[src/rtl/genius_pkg.sv]
// Shared definitions for the Genius game: state encoding, LFSR polynomial
// and colour helpers. Also used by the HEX display decoder.
package genius_pkg;

    // State encoding is visible on o_state, so values are fixed
    typedef enum logic [2:0] {
        ST_IDLE     = 3'd0,
        ST_LOAD     = 3'd1,
        ST_SHOW_ON  = 3'd2,
        ST_SHOW_OFF = 3'd3,
        ST_WAIT_KEY = 3'd4,
        ST_NEXT_LVL = 3'd5,
        ST_WIN      = 3'd6,
        ST_LOSE     = 3'd7
    } state_t;

    localparam int LFSR_W  = 16;
    localparam int TIMER_W = 28;
    localparam int LEVEL_W = 5;

    // x^16 + x^14 + x^13 + x^11 + 1, right-shifting Fibonacci form:
    // polynomial terms 16,14,13,11 land on register bits 0,2,3,5
    localparam logic [LFSR_W-1:0] LFSR_TAPS = 16'h002D;
    localparam logic [LFSR_W-1:0] LFSR_INIT = 16'h0001;

    // One LFSR step: new MSB is the parity of the tapped bits
    function automatic logic [LFSR_W-1:0] lfsr_next(input logic [LFSR_W-1:0] v);
        return {^(v & LFSR_TAPS), v[LFSR_W-1:1]};
    endfunction

    // Colour index to LED one-hot
    function automatic logic [3:0] colour_onehot(input logic [1:0] c);
        return 4'b0001 << c;
    endfunction

endpackage

[src/rtl/genius_lfsr16.sv]
// 16-bit Fibonacci LFSR with synchronous load (priority) and step enable.
module genius_lfsr16
    import genius_pkg::*;
(
    input  logic              clk,
    input  logic              rst_n,
    input  logic              load,
    input  logic              step,
    input  logic [LFSR_W-1:0] seed,
    output logic [LFSR_W-1:0] value
);

    // Shift register: reload from seed, otherwise advance when stepping
    always_ff @(posedge clk or negedge rst_n) begin
        if (!rst_n) begin
            value <= LFSR_INIT;
        end else if (load) begin
            value <= seed;
        end else if (step) begin
            value <= lfsr_next(value);
        end
    end

endmodule

[src/rtl/genius_game_ctrl.sv]
// Genius (Simon) game sequencer: plays a growing pseudo-random colour
// sequence on the LEDs, checks the player's key pulses and tracks win/lose.
// The sequence is regenerated from a stored seed on every replay.
module genius_game_ctrl
    import genius_pkg::*;
#(
    parameter int MAX_LEVEL     = 16,
    parameter int SHOW_TICKS    = 25_000_000,
    parameter int GAP_TICKS     = 12_500_000,
    parameter int TIMEOUT_TICKS = 150_000_000
) (
    input  logic       CLOCK_50,
    input  logic       RESET_N,
    input  logic       i_start,
    input  logic [3:0] i_key,
    output logic [3:0] o_led,
    output logic [4:0] o_level,
    output logic [2:0] o_state,
    output logic       o_busy,
    output logic       o_win,
    output logic       o_lose
);

    localparam logic [TIMER_W-1:0] SHOW_RLD    = TIMER_W'(SHOW_TICKS - 1);
    localparam logic [TIMER_W-1:0] GAP_RLD     = TIMER_W'(GAP_TICKS - 1);
    localparam logic [TIMER_W-1:0] TIMEOUT_RLD = TIMER_W'(TIMEOUT_TICKS - 1);
    localparam logic [TIMER_W-1:0] TIMER_ONE   = TIMER_W'(1);
    localparam logic [LEVEL_W-1:0] LEVEL_ONE   = LEVEL_W'(1);
    localparam logic [LEVEL_W-1:0] LEVEL_TOP   = LEVEL_W'(MAX_LEVEL);

    state_t              state_q;
    state_t              state_d;
    logic [LEVEL_W-1:0]  level_q;
    logic [LEVEL_W-1:0]  level_d;
    logic [LEVEL_W-1:0]  idx_q;
    logic [LEVEL_W-1:0]  idx_d;
    logic [TIMER_W-1:0]  timer_q;
    logic [TIMER_W-1:0]  timer_d;
    logic [LFSR_W-1:0]   seed_q;
    logic [LFSR_W-1:0]   seed_d;
    logic [3:0]          led_q;
    logic [3:0]          led_d;
    logic                busy_q;
    logic                busy_d;
    logic                win_q;
    logic                win_d;
    logic                lose_q;
    logic                lose_d;

    logic [LFSR_W-1:0]   free_val;
    logic [LFSR_W-1:0]   play_val;
    logic [LFSR_W-1:0]   play_nxt;
    logic                play_load;
    logic                play_step;
    logic [1:0]          play_col;
    logic [1:0]          nxt_col;
    logic [3:0]          want_key;
    logic                last_step;
    logic                timer_zero;
    logic                key_any;
    logic                key_match;

    // Free-running generator: its value at start time becomes the game seed
    genius_lfsr16 u_free_lfsr (
        .clk   (CLOCK_50),
        .rst_n (RESET_N),
        .load  (1'b0),
        .step  (1'b1),
        .seed  ('0),
        .value (free_val)
    );

    // Playback/check generator: reloaded from the seed for each pass
    genius_lfsr16 u_play_lfsr (
        .clk   (CLOCK_50),
        .rst_n (RESET_N),
        .load  (play_load),
        .step  (play_step),
        .seed  (seed_q),
        .value (play_val)
    );

    assign play_nxt   = lfsr_next(play_val);
    assign play_col   = play_val[1:0];
    assign nxt_col    = play_nxt[1:0];
    assign want_key   = colour_onehot(play_col);
    // level is at least 1 whenever this is consulted, so level-1 never wraps
    assign last_step  = (idx_q == (level_q - LEVEL_ONE));
    assign timer_zero = (timer_q == '0);
    assign key_any    = (i_key != 4'b0000);
    assign key_match  = (i_key == want_key);

    // Next-state, counter and LED decisions for every state
    always_comb begin
        state_d   = state_q;
        level_d   = level_q;
        idx_d     = idx_q;
        timer_d   = timer_q;
        seed_d    = seed_q;
        led_d     = 4'b0000;
        play_load = 1'b0;
        play_step = 1'b0;

        case (state_q)
            ST_IDLE, ST_WIN, ST_LOSE: begin
                if (state_q == ST_WIN) begin
                    led_d = 4'hF;
                end
                if (i_start) begin
                    // A zero seed would lock the LFSR, so substitute the init value
                    seed_d  = (free_val == '0) ? LFSR_INIT : free_val;
                    level_d = LEVEL_ONE;
                    idx_d   = '0;
                    led_d   = 4'b0000;
                    state_d = ST_LOAD;
                end
            end

            ST_LOAD: begin
                play_load = 1'b1;
                idx_d     = '0;
                timer_d   = SHOW_RLD;
                // Play LFSR takes the seed on this edge, so show the seed's colour
                led_d     = colour_onehot(seed_q[1:0]);
                state_d   = ST_SHOW_ON;
            end

            ST_SHOW_ON: begin
                if (timer_zero) begin
                    timer_d = GAP_RLD;
                    state_d = ST_SHOW_OFF;
                end else begin
                    timer_d = timer_q - TIMER_ONE;
                    led_d   = colour_onehot(play_col);
                end
            end

            ST_SHOW_OFF: begin
                if (timer_zero) begin
                    if (last_step) begin
                        // Rewind the sequence so the player's keys are checked from colour 0
                        play_load = 1'b1;
                        idx_d     = '0;
                        timer_d   = TIMEOUT_RLD;
                        state_d   = ST_WAIT_KEY;
                    end else begin
                        play_step = 1'b1;
                        idx_d     = idx_q + LEVEL_ONE;
                        timer_d   = SHOW_RLD;
                        led_d     = colour_onehot(nxt_col);
                        state_d   = ST_SHOW_ON;
                    end
                end else begin
                    timer_d = timer_q - TIMER_ONE;
                end
            end

            ST_WAIT_KEY: begin
                // A key press wins over a simultaneous timeout
                if (key_any) begin
                    if (key_match) begin
                        led_d   = i_key;
                        timer_d = TIMEOUT_RLD;
                        if (last_step) begin
                            state_d = ST_NEXT_LVL;
                        end else begin
                            idx_d     = idx_q + LEVEL_ONE;
                            play_step = 1'b1;
                        end
                    end else begin
                        state_d = ST_LOSE;
                    end
                end else if (timer_zero) begin
                    state_d = ST_LOSE;
                end else begin
                    timer_d = timer_q - TIMER_ONE;
                end
            end

            ST_NEXT_LVL: begin
                if (level_q == LEVEL_TOP) begin
                    led_d   = 4'hF;
                    state_d = ST_WIN;
                end else begin
                    level_d = level_q + LEVEL_ONE;
                    state_d = ST_LOAD;
                end
            end

            default: begin
                state_d = ST_IDLE;
            end
        endcase
    end

    // Status flags follow the state being entered so they line up with o_state
    always_comb begin
        busy_d = 1'b0;
        win_d  = 1'b0;
        lose_d = 1'b0;
        busy_d = (state_d inside {ST_LOAD, ST_SHOW_ON, ST_SHOW_OFF, ST_WAIT_KEY, ST_NEXT_LVL});
        win_d  = (state_d == ST_WIN);
        lose_d = (state_d == ST_LOSE);
    end

    // State register
    always_ff @(posedge CLOCK_50 or negedge RESET_N) begin
        if (!RESET_N) begin
            state_q <= ST_IDLE;
        end else begin
            state_q <= state_d;
        end
    end

    // Game counters, seed and registered outputs
    always_ff @(posedge CLOCK_50 or negedge RESET_N) begin
        if (!RESET_N) begin
            level_q <= '0;
            idx_q   <= '0;
            timer_q <= '0;
            seed_q  <= LFSR_INIT;
            led_q   <= 4'b0000;
            busy_q  <= 1'b0;
            win_q   <= 1'b0;
            lose_q  <= 1'b0;
        end else begin
            level_q <= level_d;
            idx_q   <= idx_d;
            timer_q <= timer_d;
            seed_q  <= seed_d;
            led_q   <= led_d;
            busy_q  <= busy_d;
            win_q   <= win_d;
            lose_q  <= lose_d;
        end
    end

    assign o_led   = led_q;
    assign o_level = level_q;
    assign o_state = state_q;
    assign o_busy  = busy_q;
    assign o_win   = win_q;
    assign o_lose  = lose_q;

endmodule

[config.mk]
export PLATFORM = ihp-sg13g2
export DESIGN_NAME = genius_game_ctrl
export DESIGN_NICKNAME = d
export VERILOG_FILES = /design/src/rtl/genius_pkg.sv /design/src/rtl/genius_lfsr16.sv /design/src/rtl/genius_game_ctrl.sv
export SDC_FILE = /design/constraint.sdc
export NUM_CORES = 1
export LEC_CHECK = 0
export BUFFER_PORTS_ARGS = -buffer_cell sg13g2_buf_4
export CORE_MARGIN = 22
export CORE_UTILIZATION = 55
export CTS_CLUSTER_DIAMETER = 40
export DETAILED_ROUTE_END_ITERATION = 7
export GPL_TIMING_DRIVEN = 0
export PLACE_DENSITY = 0.76
export SYNTH_ARGS = -nofsm -noshare
export SYNTH_HDL_FRONTEND = slang
export SYNTH_HIERARCHICAL = 1
export SYNTH_SLANG_ARGS = --single-unit
[constraint.sdc]
create_clock -name CLOCK_50 -period 5.24 [get_ports CLOCK_50]
set_input_delay 0.786 -clock CLOCK_50 [delete_from_list [all_inputs] [get_ports CLOCK_50]]
set_output_delay 0.786 -clock CLOCK_50 [all_outputs]
set_load 0.01 [all_outputs]
# Word-level counts from Yosys, hierarchy flattened
# Cells that the tools add are included.
# classes
addsub	4
n_eq_ne	25
shift	3
muxes	47
n_reduce_logical	16
# ops
op	count
two-way mux 28 bit	6
case mux 28 bit (4 select lines)	1
two-way mux 16 bit	3
two-way mux 5 bit	8
two-way mux 4 bit	8
parity 16 bit	2
logical NOT 28 bit	1
subtractor 28 x 1 -> 28 bit (second input constant)	1
two-way mux 3 bit	9
== test 3 bit (second input constant)	8
case mux 4 bit (6 select lines)	1
case mux 5 bit (4 select lines)	1
case mux 3 bit (6 select lines)	1
logical NOT 16 bit	1
== test 3 x 2 -> 1 bit (second input constant)	4
!= test 2 bit (second input constant)	6
nonzero test 4 bit	3
left shift 1 x 2 -> 4 bit (first input constant)	3
adder 5 x 1 -> 5 bit (second input constant)	2
case mux 5 bit (2 select lines)	1
== test 3 x 1 -> 1 bit (second input constant)	2
two-way mux 1 bit	6
!= test 3 bit (second input constant)	2
AND reduction 3 bit	2
11 further kinds	13
# totals
ff_bits	96
in_bits	7
output_inout_bits	15

# Logic depth before layout (Yosys ltp)
# depth
ltp_word	8
mapped_depth	16

# By module
# The synthesis kept the hierarchy.
# modules_own_cells
module	n_inst	cells_per_inst	area_each_um2
genius_game_ctrl	1	453	7092.1
genius_lfsr16 at u_free_lfsr	1	92	1562.2
genius_lfsr16 at u_play_lfsr	1	92	1556.7

# Worst setup path after synthesis
# No wires, ideal clock.
# synth_path
path_kind	input to register
start	input i_key[1]
end	register u_play_lfsr.value[10]
t_arrival_ns	1.987
setup_slack_ns	3.126
path_stages	14
n_path_buf	5
path_cell_list	buf_2 > nor4_1 > a22oi_1 > o21ai_1 > and2_1 > buf_1 > o21ai_1 > buf_4 > inv_1 > buf_16 > buf_16 > and2_1 > a21oi_1 > o21ai_1
# synth_between
elab_chain_cells	5
word_cells_on_any_way	6
classes_between	1 x eq/ne; 3 x mux; 2 x reduce/logical
# synth_rtl
item	line_no	source
start: declaration	genius_game_ctrl.sv:15	input logic [3:0] i_key,
== test 4 bit	genius_game_ctrl.sv:91	assign key_match = (i_key == want_key);
two-way mux 1 bit	genius_game_ctrl.sv:161	if (key_match) begin
two-way mux 1 bit (*)	genius_game_ctrl.sv:160	if (key_any) begin
case mux 1 bit (2 select lines) (*)	genius_game_ctrl.sv:104	case (state_q)
named net play_step	genius_game_ctrl.sv:54	logic play_step;
nonzero test 2 bit (no line) (*)	-	
end signal: assignment	genius_lfsr16.sv:20	value <= lfsr_next(value);
end: declaration	genius_lfsr16.sv:10	output logic [LFSR_W-1:0] value
# Mark *: on every way through the listed nets, which the timed path passes. The rest lies on a longest branch.
# A chain may end at the register's enable or synchronous reset.

# Final worst setup path
# layout_path
start	register timer_q[0]
end	register u_play_lfsr.value[9]
# layout_between
elab_chain_cells	4
word_cells_on_any_way	7
classes_between	5 x mux; 2 x reduce/logical
# layout_rtl
item	line_no	source
start: declaration	genius_game_ctrl.sv:37	logic [TIMER_W-1:0] timer_q;
start signal: assignment	genius_game_ctrl.sv:229	timer_q <= timer_d;
logical NOT 28 bit	genius_game_ctrl.sv:89	assign timer_zero = (timer_q == '0);
two-way mux 1 bit	genius_game_ctrl.sv:139	if (timer_zero) begin
case mux 1 bit (2 select lines)	genius_game_ctrl.sv:104	
named net play_step	genius_game_ctrl.sv:54	
nonzero test 2 bit (no line)	-	
# The timed path passes the listed nets, and every way through them passes these cells.

==> out/metrics.cfg <==
[status]
outcome = finished, violations left
violations = fanout limit

[cts]
ctsHtreeMaxLevel = 4
cts_tree = done
clk_pin_slew_worst_paths_ns = 0.04
cts_made_buffers = 17
cts_hold_buf = 0
post_cts_resized = 0
cts_buffer_depth = 2
clkLatencyLatePin_ns = 0.33
cts.sinks = 96
postCtsSetupBuffers = 0
root_buffer = buf_4

[synth]
yosysTopAreaCell = dfrbpq_1
syn_area_per_cell_sq_um = 16.0
netlist_instances = 637
synth_top_area_frac = 0.461
yosysSeqAreaShare = 0.461
synth_cell_types = 38
synth_seq_cells = 96
synth-warning-count = 5
synth_area_leaders = dfrbpq_1 (46%), o21ai_1 (9.2%), and2_1 (4.4%), a21oi_1 (4.2%), nand2_1 (3.6%)
synthesis.area_sq_mm = 0.0102

[final_layout]
drive_above_1_share = 0.121
layout_common_cells = o21ai_1 (104), dfrbpq_1 (96), buf_1 (51), nand2_1 (51), and2_1 (50)
final_common_cell = o21ai_1
ff_latch_area_sq_mm = 0.00470
diodes = 0
fin_nets = 737
fillerInstances = 920
syn_to_final_growth_pct = 10.4
stdcell_count = 728
multi_input_area_sq_mm = 0.00460

[global_route]
grt_pass1_wl_microns = 29100
grt_max_degree = 17
antenna_found_initial = 0
grt_pass1_vias = 4640
grt-ovfl-total = 0
track_usage = 0.0748

[min_path]
hold_path_class = register to register

[route]
wl_per_cell_microns = 24.6
vias = 4760
wirelength_microns = 17900
viasPerCell = 6.54
drtIter0Drc = 278
drtPass1Iterations = 5
drc = 0
ant_nets = 0

[sta]
slew_headroom = 0.814
tns_ns = 0
fin_skew_ns = 0.00503
finalCriticalPeriod_ns = 2.78
drv_fanout = 1
setup_violations = 0
slew_viol_final = 0
max_slew.worst_pin.slew_ns = 0.467
fin_crit_sh = 0.531
max_freq_mhz = 360
hold_viol = 0
rsz0062_at_grt = no

[floorplan]
start_util = 0.568
fp.dieH_microns = 180
die_area_sq_mm = 0.0325
row_count = 35
io_pins = 22
die_w_microns = 180
tapCellCount = 0
coreArea_sq_mm = 0.0180

[setup_path]
arrival_ns = 2.98
path_class = register to register
required_ns = 5.44
endpoint_kind = register
path_max_fanout = 8
critPathLaunchType = register

[placed_design]
port_buffers = 19
dp_hpwl_microns = 13800
dp_cells = 711
gp_congestion = 0.480

[run]
drv_cap = 0

[pwr]
power.leakage_nw = 490
total_power_w = 0.00145
power_density_mw_per_mm2 = 128
vdd_drop_max_mv = 1.24

[area by class of cell]
| class | count | area share |
|---|---|---|
| Clock buffer | 17 | 0.0347 |
| Buffer | 50 | 0.0658 |
| Multi-Input combinational cell | 465 | 0.407 |
| Sequential cell | 96 | 0.417 |
| Inverter | 24 | 0.0138 |
| Tie cell | 18 | 0.0116 |
| Timing Repair Buffer | 58 | 0.0495 |
[sequential cells by signal (all words and copies together), names as in the netlist]
name / flops
o_win: 1
idx_q: 5
o_led: 4
o_lose: 1
o_state: 3
seed_q: 16
timer_q: 28
o_level: 5
o_busy: 1
u_free_lfsr/value: 16
u_play_lfsr/value: 16
[stage by stage]
step | setup WS (ns) | utilization | area, sq um | hold WS [ns]
2_1_floorplan | 3.13 | - | 10300 | 0.263
3_3_place_gp | 2.95 | 0.590 | 10600 | 0.281
3_5_place_dp | 2.39 | 0.606 | 10900 | 0.283
4_1_cts | 2.46 | 0.628 | 11300 | 0.291
5_1_grt | 2.29 | 0.628 | 11300 | 0.300
6_report | 2.46 | 0.628 | 11300 | 0.290
[cells by family after synthesis]
group           after synthesis  synth area share
compound gates              190             0.182
buf+inv                      74            0.0880
simple gates                244             0.217
xor+xnor                     14            0.0199
other cells                   2           0.00142
flops                        96             0.461
mux                          17            0.0302
[power breakdown]
part | internal [W] | total (W) | switching (W)
Clock | 0.000230 | 0.000404 | 0.000174
Combinational | 0.0000236 | 0.0000541 | 0.0000304
Sequential | 0.000981 | 0.000990 | 0.00000955
Total | 0.00123 | 0.00145 | 0.000214
[cell usage after synthesis (all sizes together)]
cell / count
o21ai: 104
dfrbpq: 96
nand2: 52
a21oi: 50
and2: 50
buf: 50
nor2: 38
inv: 24
nand2b: 18
mux2: 17
nor3: 17
a21o: 16
nand3: 16
nor2b: 15
a22oi: 12
nor4: 12
xnor2: 10
a221oi: 8
or2: 7
and3: 4
nand4: 4
xor2: 4
and4: 3
nand3b: 3
or4: 3
or3: 2
tiehi: 1
tielo: 1
[worst max-delay path: stages (launching register included)]
cell,delay [ns]
dfrbpq_1,0.17
buf_4,0.08
nor3_2,0.15
and4_1,0.21
buf_8,0.08
buf_1,0.15
and3_1,0.17
buf_8,0.08
buf_1,0.17
and2_1,0.13
buf_2,0.10
o21ai_1,0.08
buf_4,0.10
inv_1,0.09
buf_16,0.09
buf_1,0.24
buf_16,0.15
buf_1,0.15
and2_1,0.13
a21oi_1,0.04
o21ai_1,0.09
[worst paths after layout]
check,start,to,slack (ns),cells past startpoint
setup / recovery,timer_q[0],u_play_lfsr/value[9],2.46,20
hold / removal,seed_q[7],u_play_lfsr/value[7],0.29,2
setup reg to reg,timer_q[0],u_play_lfsr/value[9],2.46,20
hold reg to reg,seed_q[7],u_play_lfsr/value[7],0.29,2
max in group asynchronous,RESET_N,seed_q[4],3.70,5
min in group asynchronous,RESET_N,timer_q[2],0.96,3
[per-layer routing]
metal   routed length (microns)  up-vias  GRT usage
Metal1                        -     2440          -
Metal2                    10000     2175      0.205
Metal4                      765        2    0.00137
Metal3                     7080      143      0.105
Metal5                       17        -          0
(Power assumes the default switching activity.)
